The PDK used here is ASAP7 with modified .lib files: the timing, capacitance and power values were changed, while the .lef, .gds and wire RC files are unchanged. All results below are for the modified .lib, and differ from what the original PDK gives.

**src/rtl/mean_replay_unit.sv**
```systemverilog
// Captures one block of samples, computes the truncated block mean, then replays
// the stored samples framed with a start strobe while the mean is held stable.
module mean_replay_unit #(
  parameter int DATA_WIDTH    = 8,
  parameter int TOTAL_SAMPLES = 16
) (
  input  logic                  clk,
  input  logic                  rst,
  input  logic [DATA_WIDTH-1:0] data_in,
  input  logic                  start_data_in,
  output logic [DATA_WIDTH-1:0] data_out,
  output logic                  start_data_out,
  output logic                  data_valid_out,
  output logic [DATA_WIDTH-1:0] mean_out,
  output logic                  mean_valid,
  output logic                  busy,
  output logic                  overrun
);

  localparam int CNT_W = $clog2(TOTAL_SAMPLES);
  localparam int ACC_W = DATA_WIDTH + CNT_W;
  localparam logic [CNT_W-1:0] LAST_IDX = CNT_W'(TOTAL_SAMPLES - 1);

  typedef enum logic [1:0] {IDLE, COLLECT, DIVIDE, REPLAY} state_t;

  // Power-of-two block length turns the mean into a plain truncating shift.
  function automatic logic [DATA_WIDTH-1:0] trunc_mean(input logic [ACC_W-1:0] a);
    return a[ACC_W-1:CNT_W];
  endfunction

  state_t                  state_q, state_d;
  logic [CNT_W-1:0]        idx_q, idx_d;
  logic [ACC_W-1:0]        acc_q, acc_d;
  logic [DATA_WIDTH-1:0]   data_out_q, data_out_d;
  logic                    start_out_q, start_out_d;
  logic                    dvalid_q, dvalid_d;
  logic [DATA_WIDTH-1:0]   mean_q, mean_d;
  logic                    mean_valid_q, mean_valid_d;
  logic                    overrun_q, overrun_d;
  logic                    wr_en;
  logic [CNT_W-1:0]        wr_addr;
  logic [DATA_WIDTH-1:0]   buf_q [TOTAL_SAMPLES];

  always_comb begin
    state_d      = state_q;
    idx_d        = idx_q;
    acc_d        = acc_q;
    mean_d       = mean_q;
    mean_valid_d = 1'b0;
    data_out_d   = '0;
    start_out_d  = 1'b0;
    dvalid_d     = 1'b0;
    overrun_d    = start_data_in && (state_q != IDLE);
    wr_en        = 1'b0;
    wr_addr      = idx_q;
    case (state_q)
      IDLE: begin
        if (start_data_in) begin
          wr_en   = 1'b1;
          wr_addr = '0;
          acc_d   = {{CNT_W{1'b0}}, data_in};
          idx_d   = CNT_W'(1);
          state_d = COLLECT;
        end
      end
      COLLECT: begin
        wr_en = 1'b1;
        acc_d = acc_q + {{CNT_W{1'b0}}, data_in};
        idx_d = idx_q + 1'b1;
        if (idx_q == LAST_IDX) state_d = DIVIDE;
      end
      DIVIDE: begin
        mean_d       = trunc_mean(acc_q);
        mean_valid_d = 1'b1;
        idx_d        = '0;
        state_d      = REPLAY;
      end
      REPLAY: begin
        data_out_d  = buf_q[idx_q];
        dvalid_d    = 1'b1;
        start_out_d = (idx_q == '0);
        idx_d       = idx_q + 1'b1;
        if (idx_q == LAST_IDX) state_d = IDLE;
      end
      default: state_d = IDLE;
    endcase
  end

  always_ff @(posedge clk) begin
    if (rst) begin
      state_q      <= IDLE;
      idx_q        <= '0;
      acc_q        <= '0;
      data_out_q   <= '0;
      start_out_q  <= 1'b0;
      dvalid_q     <= 1'b0;
      mean_q       <= '0;
      mean_valid_q <= 1'b0;
      overrun_q    <= 1'b0;
    end else begin
      state_q      <= state_d;
      idx_q        <= idx_d;
      acc_q        <= acc_d;
      data_out_q   <= data_out_d;
      start_out_q  <= start_out_d;
      dvalid_q     <= dvalid_d;
      mean_q       <= mean_d;
      mean_valid_q <= mean_valid_d;
      overrun_q    <= overrun_d;
    end
  end

  // Sample storage carries no reset; stale contents are never replayed.
  always_ff @(posedge clk) begin
    if (wr_en) buf_q[wr_addr] <= data_in;
  end

  assign data_out       = data_out_q;
  assign start_data_out = start_out_q;
  assign data_valid_out = dvalid_q;
  assign mean_out       = mean_q;
  assign mean_valid     = mean_valid_q;
  assign busy           = (state_q != IDLE);
  assign overrun        = overrun_q;

endmodule

```
**config.mk**
```make
export PLATFORM = asap7
export DESIGN_NAME = mean_replay_unit
export DESIGN_NICKNAME = d
export VERILOG_FILES = /design/src/rtl/mean_replay_unit.sv
export SDC_FILE = /design/constraint.sdc
export NUM_CORES = 1
export LEC_CHECK = 0
export BC_NLDM_LIB_FILES = /design/modified/asap7sc7p5t_AO_RVT_FF_nldm_211120.lib /design/modified/asap7sc7p5t_INVBUF_RVT_FF_nldm_220122.lib /design/modified/asap7sc7p5t_OA_RVT_FF_nldm_211120.lib /design/modified/asap7sc7p5t_SIMPLE_RVT_FF_nldm_211120.lib /design/modified/asap7sc7p5t_SEQ_RVT_FF_nldm_220123.lib
export BUFFER_PORTS_ARGS = -buffer_cell BUFx2_ASAP7_75t_R
export CELL_PAD_IN_SITES_DETAIL_PLACEMENT = 1
export CELL_PAD_IN_SITES_GLOBAL_PLACEMENT = 2
export CORE_MARGIN = 1.5
export CORE_UTILIZATION = 42
export CORNER = BC
export CTS_CLUSTER_DIAMETER = 20
export DETAILED_ROUTE_END_ITERATION = 10
export GPL_TIMING_DRIVEN = 0
export MAX_ROUTING_LAYER = M5
export PLACE_DENSITY_LB_ADDON = 0.1
export SYNTH_ARGS = -nofsm -noshare
export SYNTH_HDL_FRONTEND = slang
export SYNTH_SLANG_ARGS = --single-unit
```
**constraint.sdc**
```tcl
# times in ps, capacitances in fF
create_clock -name clk -period 395 [get_ports clk]
set_input_delay 19.75 -clock clk [delete_from_list [all_inputs] [get_ports clk]]
set_output_delay 19.75 -clock clk [all_outputs]
set_load 2 [all_outputs]
```
**asap7_excerpts/config.mk**
```make
# From asap7/config.mk (excerpt)
# The design's config.mk overrides what is set with ?=.
export DONT_USE_CELLS          = *x1p*_ASAP7* *xp*_ASAP7*
export DONT_USE_CELLS          += SDF* ICG*
export PLACE_DENSITY ?= 0.60
export MIN_ROUTING_LAYER       ?= M2
export MIN_CLK_ROUTING_LAYER   ?= M4
export MAX_ROUTING_LAYER       ?= M7
```
**asap7_excerpts/tech.lef**
```lef
# From asap7/lef/asap7_tech_1x_201209.lef (excerpt)
LAYER M2
  TYPE ROUTING ;
  DIRECTION HORIZONTAL ;
  WIDTH 0.018 ;
  PITCH 0.045 0.036 ;
END M2
LAYER M3
  TYPE ROUTING ;
  DIRECTION VERTICAL ;
  PITCH 0.036 ;
  WIDTH 0.018 ;
END M3
LAYER M4
  TYPE ROUTING ;
  DIRECTION HORIZONTAL ;
  PITCH 0.048 ;
  WIDTH 0.024 ;
END M4
LAYER M5
  TYPE ROUTING ;
  DIRECTION VERTICAL ;
  PITCH 0.048 ;
  WIDTH 0.024 ;
END M5
LAYER M6
  TYPE ROUTING ;
  DIRECTION HORIZONTAL ;
  PITCH 0.064 ;
  WIDTH 0.032 ;
END M6
LAYER M7
  TYPE ROUTING ;
  DIRECTION VERTICAL ;
  PITCH 0.064 ;
  WIDTH 0.032 ;
  TYPE ROUTING ;
  DIRECTION VERTICAL ;
END M7
# From asap7/lef/asap7sc7p5t_28_R_1x_220121a.lef (excerpt)
SITE asap7sc7p5t
  CLASS CORE ;
  SIZE 0.054 BY 0.270 ;
END asap7sc7p5t
```
**asap7_excerpts/setRC.tcl**
```tcl
# From asap7/setRC.tcl (excerpt)
# Resistance in kohm and capacitance in fF, per um of wire. Final timing uses extracted values instead.
set_layer_rc -layer M2 -resistance 4.62311E-02 -capacitance 1.84542E-01
set_layer_rc -layer M3 -resistance 3.63251E-02 -capacitance 1.53955E-01
set_layer_rc -layer M4 -resistance 2.03083E-02 -capacitance 1.89434E-01
set_layer_rc -layer M5 -resistance 1.93005E-02 -capacitance 1.71593E-01
set_layer_rc -layer M6 -resistance 1.18619E-02 -capacitance 1.76146E-01
set_layer_rc -layer M7 -resistance 1.25311E-02 -capacitance 1.47030E-01
set_wire_rc -signal -resistance 3.23151E-02 -capacitance 1.73323E-01
set_wire_rc -clock -resistance 5.13971E-02 -capacitance 1.44549E-01
```
**asap7_excerpts/modified/cells.lib**
```liberty
/* modified .lib: these are not the original PDK's values */
/* Excerpt of the modified library that the flow read. Cells: for some kinds of gate, the type with
   the most total area after synthesis of the first run. It also covers part of the worst setup path
   after synthesis of the first run. Some of that path's arcs have their delay table, with only the
   index points near the path's slews and loads. Where several tables fit an arc's edges, the
   slowest sets its delay; tables that set no delay on this path are left out. The other tables are
   samples, cut to their first index points. Units and nominal conditions, the same in each file,
   are given once. Everything else is left out. */
/* /design/modified/asap7sc7p5t_AO_RVT_FF_nldm_211120.lib (modified) */
library (asap7sc7p5t_AO_RVT_FF_nldm_211120) {
  delay_model : table_lookup;
  capacitive_load_unit (1,ff);
  leakage_power_unit : "1pW";
  time_unit : "1ps";
  voltage_unit : "1V";
  input_threshold_pct_fall : 50;
  input_threshold_pct_rise : 50;
  nom_voltage : 0.77;
  output_threshold_pct_fall : 50;
  output_threshold_pct_rise : 50;
  slew_lower_threshold_pct_fall : 10;
  slew_lower_threshold_pct_rise : 10;
  slew_upper_threshold_pct_fall : 90;
  slew_upper_threshold_pct_rise : 90;
  lu_table_template (delay_template_7x7_x1) {
    variable_1 : input_net_transition;
    variable_2 : total_output_net_capacitance;
  }
  cell (AO21x1_ASAP7_75t_R) {
    area : 0.08748;
    leakage_power () {
      value : 65.6121;
    }
    pin (Y) {
      direction : output;
      function : "(A1 * A2) + (B)";
    }
    pin (A1) {
      direction : input;
      capacitance : 0.855611;
    }
    pin (A2) {
      direction : input;
      capacitance : 0.875159;
    }
    pin (B) {
      direction : input;
      capacitance : 0.875559;
    }
  }
  cell (AOI221x1_ASAP7_75t_R) {
    area : 0.20412;
    pin (Y) {
      direction : output;
      function : "(!A1 * !B1 * !C) + (!A1 * !B2 * !C) + (!A2 * !B1 * !C) + (!A2 * !B2 * !C)";
      timing () {
        related_pin : "B2";
        timing_sense : negative_unate;
        timing_type : combinational;
        when : "(A1 * !A2 * B1 * !C)";
        cell_fall (delay_template_7x7_x1) {
          index_1 ("5, 10, 20");
          index_2 ("1.44, 2.88");
          values ( \
            "15.3968, 22.2603", \
            "16.4656, 23.3857", \
            "18.6469, 25.6236" \
          );
        }
      }
    }
    pin (A1) {
      direction : input;
      capacitance : 1.34641;
    }
    pin (A2) {
      direction : input;
      capacitance : 1.283;
    }
    pin (B1) {
      direction : input;
      capacitance : 1.34972;
    }
    pin (B2) {
      direction : input;
      capacitance : 1.29333;
    }
    pin (C) {
      direction : input;
      capacitance : 1.31561;
    }
  }
}
/* /design/modified/asap7sc7p5t_INVBUF_RVT_FF_nldm_220122.lib (modified) */
library (asap7sc7p5t_INVBUF_RVT_FF_nldm_211120) {
  lu_table_template (delay_template_7x7_x1) {
    variable_1 : input_net_transition;
    variable_2 : total_output_net_capacitance;
  }
  cell (BUFx2_ASAP7_75t_R) {
    area : 0.0729;
    leakage_power () {
      value : 60.885;
    }
    pin (Y) {
      direction : output;
      function : "A";
      timing () {
        related_pin : "A";
        timing_sense : positive_unate;
        timing_type : combinational;
        cell_rise (delay_template_7x7_x1) {
          index_1 ("5, 10, 20, 40, 80");
          index_2 ("2.88, 5.76, 11.52");
          values ( \
            "20.9012, 26.5607, 37.2695", \
            "23.021, 28.684, 39.3909", \
            "26.7723, 32.4209, 43.1262", \
            "31.9939, 37.6612, 48.4686", \
            "38.7801, 44.5798, 55.3072" \
          );
        }
      }
    }
    pin (A) {
      direction : input;
      capacitance : 0.703991;
    }
  }
  cell (INVx1_ASAP7_75t_R) {
    area : 0.04374;
    leakage_power () {
      value : 27.0714;
    }
    pin (Y) {
      direction : output;
      function : "!A";
      timing () {
        related_pin : "A";
        timing_sense : negative_unate;
        timing_type : combinational;
        cell_rise (delay_template_7x7_x1) {
          index_1 ("20, 40, 80");
          index_2 ("1.44, 2.88");
          values ( \
            "18.0252, 25.0759", \
            "24.0025, 33.4475", \
            "32.4327, 45.0232" \
          );
        }
      }
    }
    pin (A) {
      direction : input;
      capacitance : 0.772599;
    }
  }
}
/* /design/modified/asap7sc7p5t_OA_RVT_FF_nldm_211120.lib (modified) */
library (asap7sc7p5t_OA_RVT_FF_nldm_211120) {
  lu_table_template (delay_template_7x7_x1) {
    variable_1 : input_net_transition;
    variable_2 : total_output_net_capacitance;
  }
  power_lut_template (power_template_7x7_x1) {
    variable_1 : input_transition_time;
    variable_2 : total_output_net_capacitance;
  }
  cell (OA21x2_ASAP7_75t_R) {
    area : 0.10206;
    leakage_power () {
      value : 66.3001;
    }
    pin (Y) {
      direction : output;
      function : "(A1 * B) + (A2 * B)";
      timing () {
        related_pin : "A1";
        timing_sense : positive_unate;
        timing_type : combinational;
        cell_fall (delay_template_7x7_x1) {
          index_1 ("5, 10, 20, 40");
          index_2 ("1.44, 2.88");
          values ( \
            "24.1241, 27.6536", \
            "25.639, 29.1613", \
            "28.7617, 32.273", \
            "33.6979, 37.3233" \
          );
        }
      }
      internal_power () {
        related_pin : "B";
        when : "(!A1 * A2)";
        rise_power (power_template_7x7_x1) {
          index_1 ("5, 10");
          index_2 ("1.44, 2.88");
          values ( \
            "0.252054, 0.263718", \
            "0.245205, 0.256095" \
          );
        }
      }
    }
    pin (A1) {
      direction : input;
      capacitance : 0.593623;
    }
    pin (A2) {
      direction : input;
      capacitance : 0.62255;
    }
    pin (B) {
      direction : input;
      capacitance : 0.610868;
    }
  }
}
/* /design/modified/asap7sc7p5t_SIMPLE_RVT_FF_nldm_211120.lib (modified) */
library (asap7sc7p5t_SIMPLE_RVT_FF_nldm_250407) {
  lu_table_template (delay_template_7x7) {
    variable_1 : input_net_transition;
    variable_2 : total_output_net_capacitance;
  }
  power_lut_template (power_template_7x7) {
    variable_1 : input_transition_time;
    variable_2 : total_output_net_capacitance;
  }
  cell (AND2x2_ASAP7_75t_R) {
    area : 0.08748;
    pin (Y) {
      direction : output;
      function : "(A * B)";
      timing () {
        related_pin : "B";
        timing_sense : positive_unate;
        timing_type : combinational;
        cell_rise (delay_template_7x7) {
          index_1 ("20, 40");
          index_2 ("1.44, 2.88, 5.76");
          values ( \
            "19.9812, 22.6553, 27.312", \
            "23.754, 26.4822, 31.193" \
          );
        }
      }
    }
    pin (A) {
      direction : input;
      capacitance : 0.571182;
    }
    pin (B) {
      direction : input;
      capacitance : 0.582781;
    }
  }
  cell (AND3x1_ASAP7_75t_R) {
    area : 0.08748;
    cell_leakage_power : 50.2962;
    leakage_power () {
      value : 50.2962;
    }
    pin (Y) {
      direction : output;
      function : "(A * B * C)";
    }
    pin (A) {
      direction : input;
      capacitance : 0.659855;
    }
    pin (B) {
      direction : input;
      capacitance : 0.618571;
    }
    pin (C) {
      direction : input;
      capacitance : 0.651871;
    }
  }
  cell (FAx1_ASAP7_75t_R) {
    area : 0.20412;
    pin (CON) {
      direction : output;
      function : "(!A * !B) + (!A * !CI) + (!B * !CI)";
      timing () {
        related_pin : "CI";
        timing_sense : negative_unate;
        timing_type : combinational;
        when : "(A * !B)";
        cell_fall (delay_template_7x7) {
          index_1 ("5, 10, 20");
          index_2 ("1.44, 2.88");
          values ( \
            "15.4323, 21.9767", \
            "17.0527, 23.628", \
            "20.3565, 26.9497" \
          );
        }
      }
    }
    pin (SN) {
      direction : output;
      function : "(A * B * !CI) + (A * !B * CI) + (!A * B * CI) + (!A * !B * !CI)";
    }
    pin (A) {
      direction : input;
      capacitance : 2.84016;
    }
    pin (B) {
      direction : input;
      capacitance : 3.11635;
    }
    pin (CI) {
      direction : input;
      capacitance : 2.29529;
    }
  }
  cell (MAJx2_ASAP7_75t_R) {
    area : 0.13122;
    cell_leakage_power : 63.5438;
    leakage_power () {
      value : 63.5438;
    }
    pin (Y) {
      direction : output;
      function : "(A * B) + (A * C) + (B * C)";
    }
    pin (A) {
      direction : input;
      capacitance : 0.917524;
    }
    pin (B) {
      direction : input;
      capacitance : 1.73847;
    }
    pin (C) {
      direction : input;
      capacitance : 1.49711;
    }
  }
  cell (NAND2x1_ASAP7_75t_R) {
    area : 0.08748;
    cell_leakage_power : 60.6089;
    leakage_power () {
      value : 60.6089;
    }
    pin (Y) {
      direction : output;
      function : "(!A) + (!B)";
      timing () {
        related_pin : "A";
        timing_sense : negative_unate;
        timing_type : combinational;
        cell_rise (delay_template_7x7) {
          index_1 ("5, 10, 20");
          index_2 ("0.72, 1.44");
          values ( \
            "11.5549, 14.5382", \
            "13.997, 16.9982", \
            "18.3185, 21.8894" \
          );
        }
      }
      internal_power () {
        related_pin : "B";
        rise_power (power_template_7x7) {
          index_1 ("5, 10, 20");
          index_2 ("0.72, 1.44");
          values ( \
            "0.207194, 0.22653", \
            "0.188973, 0.205749", \
            "0.182531, 0.192567" \
          );
        }
      }
    }
    pin (A) {
      direction : input;
      capacitance : 1.18688;
    }
    pin (B) {
      direction : input;
      capacitance : 1.1886;
    }
  }
  cell (NOR2x1_ASAP7_75t_R) {
    area : 0.08748;
    cell_leakage_power : 30.7348;
    leakage_power () {
      value : 30.7348;
    }
    pin (Y) {
      direction : output;
      function : "(!A * !B)";
      timing () {
        related_pin : "A";
        timing_sense : negative_unate;
        timing_type : combinational;
        cell_rise (delay_template_7x7) {
          index_1 ("5, 10");
          index_2 ("0.72, 1.44, 2.88");
          values ( \
            "8.30596, 10.6185, 15.1415", \
            "9.79789, 12.1842, 16.7298" \
          );
        }
      }
    }
    pin (A) {
      direction : input;
      capacitance : 1.03497;
    }
    pin (B) {
      direction : input;
      capacitance : 1.04898;
    }
  }
  cell (OR3x1_ASAP7_75t_R) {
    area : 0.08748;
    cell_leakage_power : 39.3156;
    leakage_power () {
      value : 39.3156;
    }
    pin (Y) {
      direction : output;
      function : "(A) + (B) + (C)";
      timing () {
        related_pin : "A";
        timing_sense : positive_unate;
        timing_type : combinational;
        cell_fall (delay_template_7x7) {
          index_1 ("20, 40, 80");
          index_2 ("2.88, 5.76");
          values ( \
            "30.9139, 38.8248", \
            "35.8899, 43.9612", \
            "43.0666, 51.17" \
          );
        }
      }
    }
    pin (A) {
      direction : input;
      capacitance : 0.83673;
    }
    pin (B) {
      direction : input;
      capacitance : 0.784879;
    }
    pin (C) {
      direction : input;
      capacitance : 0.827223;
    }
  }
  cell (XNOR2x2_ASAP7_75t_R) {
    area : 0.16038;
    cell_leakage_power : 78.7262;
    leakage_power () {
      value : 78.7262;
    }
    pin (Y) {
      direction : output;
      function : "(A * B) + (!A * !B)";
      timing () {
        related_pin : "A";
        timing_sense : non_unate;
        timing_type : combinational;
        cell_rise (delay_template_7x7) {
          index_1 ("5, 10, 20");
          index_2 ("1.44, 2.88, 5.76");
          values ( \
            "25.5044, 28.2933, 33.3004", \
            "26.9256, 29.7211, 34.7231", \
            "29.4129, 32.2048, 37.2198" \
          );
        }
      }
    }
    pin (A) {
      direction : input;
      capacitance : 1.24458;
    }
    pin (B) {
      direction : input;
      capacitance : 1.16649;
    }
  }
}
/* /design/modified/asap7sc7p5t_SEQ_RVT_FF_nldm_220123.lib (modified) */
library (asap7sc7p5t_SEQ_RVT_FF_nldm_220123) {
  lu_table_template (delay_template_7x7) {
    variable_1 : input_net_transition;
    variable_2 : total_output_net_capacitance;
  }
  power_lut_template (passive_power_template_7x1) {
    variable_1 : input_transition_time;
  }
  cell (DFFHQNx1_ASAP7_75t_R) {
    area : 0.2916;
    leakage_power () {
      value : 93.4328;
    }
    pin (QN) {
      direction : output;
      function : "IQN";
      timing () {
        related_pin : "CLK";
        timing_sense : non_unate;
        timing_type : rising_edge;
        cell_rise (delay_template_7x7) {
          index_1 ("5, 10");
          index_2 ("0.72, 1.44, 2.88");
          values ( \
            "48.9446, 53.775, 61.6727", \
            "51.2253, 55.998, 63.9047" \
          );
        }
      }
    }
    pin (CLK) {
      direction : input;
      capacitance : 0.699493;
      internal_power () {
        when : "(!D * !QN)";
        fall_power (passive_power_template_7x1) {
          index_1 ("5, 10");
          values ( \
            "0.510957, 0.506832" \
          );
        }
      }
    }
    pin (D) {
      direction : input;
      capacitance : 0.832609;
    }
    ff (IQN,IQNN) {
      clocked_on : "CLK";
      next_state : "!D";
    }
  }
}
```
(results with the modified .lib)
# == Cells and area after synthesis of the first run, for the excerpt's cell types ==
# synth_cells_by_type
cell,count,total_area_um2
DFFHQNx1,166,48.406
NAND2x1,125,10.935
OA21x2,102,10.410
AO21x1,90,7.873
NOR2x1,77,6.736
INVx1,78,3.412
BUFx2,45,3.280
AND3x1,32,2.799
OR3x1,32,2.799
AND2x2,22,1.925
XNOR2x2,5,0.802
MAJx2,3,0.394
AOI221x1,1,0.204
FAx1,1,0.204
types not in the excerpt (29),182,21.578
total,961,121.758

# == Slew, load and delay along the worst setup path after synthesis of the first run ==
# No wires, ideal clock.
# synth_launch
kind,input-to-reg
port_arrival_ps,19.8
# synth_arcs
cell,pins,edge_in_out,in_slew_ps,fanout,load_fF,cell_delay_ps,out_arrival_ps
BUFx2,A to Y,rise to rise,0.0,10,6.91,26.6,46.3
BUFx2,A to Y,rise to rise,32.2,10,7.20,38.3,84.6
AND2x2,B to Y,rise to rise,34.0,1,2.29,24.2,108.9
FAx1,CI to CON,rise to fall,12.4,3,2.47,22.5,131.4
INVx1,A to Y,fall to rise,45.8,2,2.37,31.6,163.0
MAJx2,C to Y,rise to rise,38.9,3,3.52,29.2,192.2
AOI221x1,B2 to Y,rise to fall,17.9,2,1.62,19.1,211.3
OR3x1,A to Y,fall to fall,41.2,4,3.47,37.8,249.0
OA211x2,A1 to Y,fall to fall,24.0,1,0.59,35.1,284.1
OA21x2,A1 to Y,fall to fall,12.9,1,0.83,25.1,309.2
# synth_capture
arrival_ps,309.2
required_time_ps,379.5
setup_slack_ps,70.3

(results with the modified .lib)
==> results of run 1 <==
-- state kept, by name, summed over array words and instances (netlist names) --
name / count
idx_q: 4
state_q: 2
mean_out: 8
data_valid_out: 1
data_out: 8
overrun: 1
mean_valid: 1
acc_q: 12
start_data_out: 1
buf_q: 128
-- power by group through the flow --
stage | registers, mW | logic (mW) | clock network [mW]
3_3_place_gp | 0.552 | 0.282 | 0
2_1_floorplan | 0.549 | 0.245 | 0
4_1_cts | 0.534 | 0.290 | 0.527
6_report | 0.534 | 0.289 | 0.522
5_1_grt | 0.537 | 0.302 | 0.548
3_5_place_dp | 0.552 | 0.283 | 0
-- routing by layer --
metal / vias to the layer above / track usage [%]
M7: - / -
M4: 53 / 2.38
M1: 3361 / -
M5: 0 / 1.91
M3: 355 / 17.7
M2: 4856 / 23.1
M6: 0 / -
-- what timing repair did --
item,in CTS,in global routing
setup buffers,0,0
endpoints found under the hold margin,97,0
hold buffers,29,0
-- worst max-delay path, cell delays in order (launching register included) --
cell	delay, ps
DFFHQNx1_ASAP7_75t_R	71
INVx1_ASAP7_75t_R	23
AND2x2_ASAP7_75t_R	25
FAx1_ASAP7_75t_R	31
INVx1_ASAP7_75t_R	31
MAJx2_ASAP7_75t_R	35
AO221x1_ASAP7_75t_R	31
AND2x2_ASAP7_75t_R	22
AO221x1_ASAP7_75t_R	25
BUFx2_ASAP7_75t_R	21
OAI21x1_ASAP7_75t_R	8
BUFx2_ASAP7_75t_R	22
-- cell type report --
class | instances | share of cell area, %
tap | 124 | 2.69
sequential | 166 | 36.0
clock buffer | 20 | 2.67
multi-input combinational | 623 | 45.5
inverter | 87 | 3.04
timing repair buffer | 56 | 3.04
clock inverter | 11 | 0.987
buffer | 85 | 6.07
-- Yosys cell counts (all sizes together) (3+ instances only) --
master | number | area, sq um
OR3 | 32 | 2.80
OA21 | 102 | 10.4
BUF | 85 | 8.15
AO222 | 3 | 0.525
AO221 | 3 | 0.437
OAI21 | 15 | 1.75
DFFHQN | 166 | 48.4
AOI21 | 6 | 0.700
AO22 | 4 | 0.525
NOR2 | 78 | 6.88
OR2 | 10 | 0.875
AO21 | 90 | 7.87
MAJ | 3 | 0.394
XNOR2 | 5 | 0.802
AND3 | 33 | 3.00
AND4 | 3 | 0.306
AOI211 | 3 | 0.525
OR4 | 15 | 1.53
OA211 | 54 | 6.30
NAND2 | 129 | 11.5
AND2 | 22 | 1.92
INV | 87 | 4.08
AO32 | 4 | 0.467
-- how the worst min path moves through the flow --
stage	from	end	slack, ps	depth (start not counted)
final	rst	acc_q[11]	5	6
after floorplan	start_data_in	overrun	17	1
after detailed placement	start_data_in	overrun	41	2
after global routing	data_in[2]	buf_q[0][2]	2	4
after CTS	rst	acc_q[11]	1	6
after global placement	start_data_in	overrun	42	2
-- cells by family (layout without fill, tap and decap cells) --
family,Yosys count,count (layout),share of synthesized area (%)
AND/OR/NAND/NOR,325,325,24.0
AO/OA/AOI/OAI,289,289,25.0
buffers and inverters,172,259,10.0
flip-flops,166,166,39.8
XOR/XNOR,5,5,0.659
adder cells (fa/ha/maj),4,4,0.491
-- layout by cell type (no fill, tap or decap), drive strengths merged, types with 4 or more instances in the layout --
cell / count
NAND2: 129
AO22: 4
INV: 97
AO32: 4
OA211: 54
AOI21: 6
BUF: 161
OAI21: 15
AO21: 90
NOR2: 78
AND2: 22
OR3: 32
OR2: 10
DFFHQN: 166
OR4: 15
XNOR2: 5
OA21: 102
AND3: 33
-- metrics by stage --
stage,hold slack (ps),cell area (sq um),utilization [%]
5_1_grt,2.29,134,47.2
3_5_place_dp,41.4,127,44.7
4_1_cts,1.45,134,47.2
3_3_place_gp,42.0,127,44.7
6_report,5.17,134,47.2
2_1_floorplan,16.6,122,-
==> results, run 1 <==
- The flow ran to the end, and the final reports show no timing, DRC or antenna violations.
- Of the total power, the share spent switching nets is between 30% and 40%.
- The final-report hold violation count came to 0.
- In this run the horizontal extent of the chip is approximately 20 microns.
- The most critical setup path has its endpoint at acc_q[8].
- Once detail routing completed, the nets flagged for antenna violations numbered 0.
- The post-layout net count is 1048.
- The number of unique standard cell types used by synthesis is 43.
- After detailed routing, the M3 layer carries 1430 microns of wire.
- The average wire per cell in the routed design is about 2.6 microns.
- The longest clock path from root to sink contains 2 buffers.
- At the worst endpoint, the arrival time is 445 ps.
- Across every metal layer, demand over resource in global routing totals 12.0%.
- For this design the static power due to leakage is roughly 61 nW.
- The post-CTS clock slew at the launch and capture registers of the worst setup and hold paths is 21 ps.
- Summing internal, switching and leakage power gives 1.35 mW.
- The finished layout holds ~1200 standard cells, fillers aside.
- The mean number of vias per cell is 7.36.
- The startpoint identified for the worst register-to-register timing path is acc_q[0].
- The final count of pins violating max slew was 0.
- Headroom to the max-slew limit came out at 73.8%.
- The post-route setup TNS is 0 ps.
- TritonCTS built the clock tree.
- The wire length on M2 is between 1000 and 1500 microns.
- The clock sink count is 166.
- The quantity of gates resized following cts is 0.
- In this run the power spent charging and discharging nets is about 0.52 mW.
- The number of remaining DRC errors is 0.
- The layout-stage area growth over the synthesis result is 10.4%.
- Before antenna repair, the detailed router went through 6 iterations.
- The internal power contribution is 0.824 mW.
- The final critical delay including setup and external delays is 357 ps.
- Setup repair after global routing left no endpoint under its margin.
- After layout, the worst setup slack is ~38 ps.
- The global-route wire length before repair is 4560 microns.
- Setup slack on the worst reg-to-reg path comes out at 38 ps.
- For this run the aggregate overflow at the end of global routing stands at 0.
- Once detailed placement completed, the half-perimeter wirelength came to 2170 microns.
- The worst register-to-register path ends at acc_q[8].
- For the pin with the worst max-slew slack, the measured transition is 83.9 ps.
- The insertion delay to the later sink of the worst-skew pair is roughly 100 ps.
- For this configuration, the core starts out at a cell density of 42.8%.
- For this block, the routed nets add up to approximately 3000 microns of wire.
- The number of nets in the synthesized netlist is 973.
- The post-place setup slack is 11.7 ps.
- The peak supply drop is about 3.5 mV.
- The area enclosed by the die boundary is 401 sq um.
- The number of warning messages in the yosys log is 1.
- Of all nets on the critical path, the largest fanout is 3.
- The layout has ~1900 filler cells.
- Detailed routing placed a total of 206 microns of wire on M4.
- The final estimated routing congestion in global placement is between 0.6 and 0.7.
- The number of cells on the worst reg-to-reg path is 11.
- Row generation in the floorplan step produced 62 rows.
- The top layer used by detailed routing is M5.
- The area taken by multi-input logic gates is 61.1 sq um.
- The count of buffers added on input and output ports is 27.
- In this run the worst hold path is classified as input pin to register.
- The total I/O pin count is 32.
- The launching element type of the critical path is a register.
- Counting the buffers created by CTS gives 17.
- The worst path required time is 483 ps.
- The chip height is 20.0 microns.
- The power share of the sequential group is 39.7%.
- Setup violations remaining at the end of the flow were counted as 0.
- For this run, the register share of the synthesized area comes to 39.8%.
- The number of global-route vias before repair was 7821.
- The maximum clock frequency is approximately 2.8 GHz.
- The clock network accounts for 38.8% of the total power.
- The largest net degree at the start of global routing is 17.
- After the first detailed-routing iteration, the DRC count stood at between 150 and 200.
- In this run, the combinational gates consume a little over a fifth of the power.
- The most used flip-flop cell after synthesis is DFFHQNx1_ASAP7_75t_R.
- The endpoint kind of the worst setup timing path is a register.
- The number of max-capacitance violations reported is 0.
- The post-route netlist has roughly 37% of its cells at a drive strength greater than 1.
- The core region is 285 sq um.
- The routed layout has 8625 vias.
- The share of flip-flops with an asynchronous set or reset after synthesis is 0%.
- A synthesized cell averages ~0.13 sq um.
- Registers take 48.4 sq um.
- The count of mapped cells out of synthesis is 961.
- The worst clock skew is roughly 7.4 ps.
- Tracing the worst setup path back leads to its startpoint at acc_q[0].
- Synthesis inferred 166 register bits.
- Dividing the final minimum period by the clock period gives 90.5%.
- After synthesis the cells add up to 122 sq um.
- After detailed placement, the design holds a cell count of approximately 1100.
- By startpoint and endpoint, the worst setup path is classified as register to register.
- The clock root buffer master is BUFx4_ASAP7_75t_R.
- For this design the ratio of total power to cell area is 10000 nW/um^2.
- The CTS H-tree depth is 4.
- The repair_antennas step left the layout with diodes totalling 0.
No activity file was read; power rests on OpenSTA's default activity.
==> run 2: changes to the inputs <==
==> constraint.sdc (replaced) <==
# times in ps, capacitances in fF
create_clock -name clk -period 446 [get_ports clk]
set_input_delay 22.3 -clock clk [delete_from_list [all_inputs] [get_ports clk]]
set_output_delay 22.3 -clock clk [all_outputs]
set_load 2 [all_outputs]
(results with the modified .lib)
==> run 2 against run 1 <==
  * Flip-flop and latch count unchanged
  * Sequential share of layout area hardly changed
  * Register-to-register slack better by 50 ps
  * Hold slack gained 2.7 ps
  * Clock power is 12% lower
  * Power decreased by 12%
  * Critical path depth is the same
  * Via count shrank 0.22%
  * Clock skew shrank 0.32 ps
  * Final cell count hardly changed
  * Utilization about the same
  * Non-clock buffer count decreased by 1
==> results, run 2 (same netlist as run 1, synthesis figures left out) <==
- The post-layout net count was 1047 (-0.095%).
- The transition at the pin with the smallest max-transition slack is 84.5 ps (+0.634 ps).
- The quantity of gates resized following cts came to 0 (unchanged).
- The first-pass iteration count of the detailed router is 4 (-2).
- The worst hold path stage count came to 4 (-2).
- The mean number of vias per cell is 7.35 (-0.14%).
- STA classifies the critical path startpoint as a register.
- Leaving out fill and tap cells, the most frequent cells in the layout are DFFHQNx1_ASAP7_75t_R, NAND2x1_ASAP7_75t_R, BUFx2_ASAP7_75t_R.
- The terminus of the critical flop-to-flop path is acc_q[8].
- The library cell used most frequently in the layout, excluding fill and tap cells, is DFFHQNx1_ASAP7_75t_R.
- The maximum clock frequency is 2.79 GHz (-0.30%).
- The M2 usage in global routing was 23.1% (about the same).
- The depth of the worst register-to-register path is 11 (unchanged).
- The worst hold path endpoint is buf_q[0][2].
- The total I/O pin count came to 32 (unchanged).
- The iteration-0 DRC count of the detailed router was 203 (+8.0%).
- The setup violation total in the final timing report is 0 (unchanged).
- The average wire per cell in the routed design is 2.62 microns (-0.11%).
- The CTS H-tree depth is 4 (unchanged).
- The final count of pins violating max slew came to 0 (unchanged).
- The remaining antenna violation count came to 0 (unchanged).
- The most flop-heavy register is buf_q.
- The initial cell density of the core is 42.8% (unchanged).
- The overall die width is 20.0 microns (unchanged).
- The power density relative to cell area was 8860 nW/um^2 (-11%).
- The post-route setup TNS came to 0 ps (unchanged).
- The number of diodes added for antenna fixing is 0 (unchanged).
- The number of core rows is 62 (unchanged).
- The placeable core region is 285 sq um (unchanged).
- The aggregate global-route resource usage came to 12.0% (about the same).
- The count of non-filler cells in the finished layout is 1171 (-0.085%).
- The CTS tree is done.
- The number of vias after detailed routing is 8606 (-0.22%).
- The fraction of final layout cells sized beyond drive strength 1 is 37.2% (-0.060 points).
- The fraction of M4 tracks used by global routing is 2.38% (unchanged).
- The number of input and output port buffers inserted is 27 (unchanged).
- The slack of the worst reg-to-reg path is 87 ps (+50 ps).
- The peak supply drop came to 3.11 mV (-12%).
- The clock sink count is 166 (unchanged).
- The detailed-route wire length is 3060 microns (-0.20%).
- The worst path required time came to 533 ps (+50 ps).
- The leakage power figure is 61.4 nW (about the same).
- The post-CTS clock slew at the launch and capture registers of the worst setup and hold paths is 21 ps (about the same).
- The number of flip-flops in the largest register is 128 (unchanged).
- The endpoint kind of the worst setup timing path is a register.
- The number of global-route vias before repair is 7811 (-0.13%).
- The insertion delay to the later sink of the worst-skew pair came to 100 ps (about the same).
- Setup repair after global routing left no endpoint under its margin.
- The layout-stage area growth over the synthesis result is 10.3% (about the same).
- The largest net degree at the start of global routing is 17 (unchanged).
- The total global routing overflow is 0 (unchanged).
- The final estimated routing congestion in global placement is 0.626 (unchanged).
- The headroom to the max-slew limit is 73.6% (-0.20 points).
- The final-report hold violation count was 0 (unchanged).
- The number of buffers on the longest clock path is 2 (unchanged).
- The class of the worst hold path is input pin to register.
- The M3 demand-to-capacity share in global routing is 17.6% (-0.022 points).
- The chip height is 20.0 microns (unchanged).
- The peak fanout along the critical path was 3 (unchanged).
- The flow ran to the end, and the final reports show no timing, DRC or antenna violations.
- The largest registers in the layout are buf_q (128), acc_q (12).
- The detailed placement HPWL came to 2170 microns (unchanged).
- The global-route wire length before repair is 4560 microns (-0.11%).
- The worst clock skew is 7.07 ps (-0.316 ps).
- The number of remaining DRC errors came to 0 (unchanged).
- The worst slack on hold paths is 7.85 ps (+2.68 ps).
- The number of cells in the design after placement is 1112 (unchanged).
- The share of the clock period used by the worst path is 80.4% (-10 points).
- The startpoint of the lowest-slack register-to-register path is acc_q[0].
- CTS placed an instance of BUFx4_ASAP7_75t_R at the clock tree root.
- In this run the most used layer during global routing was M2.
- The final critical delay including setup and external delays is 359 ps (+1.07 ps).
- The number of max-capacitance violations reported is 0 (unchanged).
- The startpoint identified for the worst hold timing path is data_in[2].
- The number of buffers created by CTS is 17 (unchanged).
- The total power draw was 1.19 mW (-12%).
- The data arrival time of the critical path is 445 ps (about the same).
- The area enclosed by the die boundary was 401 sq um (unchanged).
- By startpoint and endpoint, the worst setup path is classified as register to register.
run 2: cell count changes in the layout (fill, tap and decap cells not counted):
cell	change
BUFx2_ASAP7_75t_R	-1
run 2: worst max path at each step:
stage / slack [ps] / depth (start not counted) / startpoint / endpoint
2_1_floorplan: 119 / 10 / data_in[0] / acc_q[10]
3_3_place_gp: 60 / 11 / data_in[0] / acc_q[10]
3_5_place_dp: 60 / 11 / data_in[0] / acc_q[10]
4_1_cts: 90 / 11 / acc_q[0] / acc_q[8]
5_1_grt: 83 / 11 / acc_q[0] / acc_q[8]
6_report: 87 / 11 / acc_q[0] / acc_q[8]
run 2: final cells by class:
cell class / count / area (sq um)
clock buffers: 20 / 3.59
inverters: 87 / 4.08
well taps: 124 / 3.62
plain buffers: 85 / 8.15
fillers: 1924 / 150
multi-input cells: 623 / 61.1
flip-flops and latches: 166 / 48.4
repair buffers: 55 / 4.01
clock inverters: 11 / 1.33
run 2: report_power, final:
group          leakage (nW)  internal, mW  total [mW]  switching (mW)
logic                  41.8         0.123       0.256           0.133
registers              16.6         0.439       0.473          0.0341
clock network          3.07         0.168       0.461           0.294
run 2: metrics by stage:
stage	util [%]	setup WS [ps]	cell area, sq um
floorplan	-	119	122
global placement	44.7	59.7	127
detailed placement	44.7	60.1	127
CTS	47.1	90.2	134
global route	47.2	83.3	134
finish	47.2	87.5	134
run 2: layer usage:
metal | part of all wire [%] | routed length [microns] | up-vias
M7 | 0 | 0 | -
M6 | 0 | 0 | 0
M5 | 1.6 | 50 | 0
M4 | 6.4 | 197 | 45
M3 | 46 | 1420 | 335
M2 | 45 | 1390 | 4867
M1 | - | - | 3359
run 2: repair_timing:
item                      CTS  global route
hold endpoints to repair   79             2
setup buffers               0             0
hold buffers               27             1
run 2: critical path, cell delays in order, from the launching register on:
cell	delay, ps
DFFHQNx1_ASAP7_75t_R	71
INVx1_ASAP7_75t_R	22
AND2x2_ASAP7_75t_R	25
FAx1_ASAP7_75t_R	31
INVx1_ASAP7_75t_R	32
MAJx2_ASAP7_75t_R	35
AO221x1_ASAP7_75t_R	31
AND2x2_ASAP7_75t_R	22
AO221x1_ASAP7_75t_R	25
BUFx2_ASAP7_75t_R	21
OAI21x1_ASAP7_75t_R	8
BUFx2_ASAP7_75t_R	22
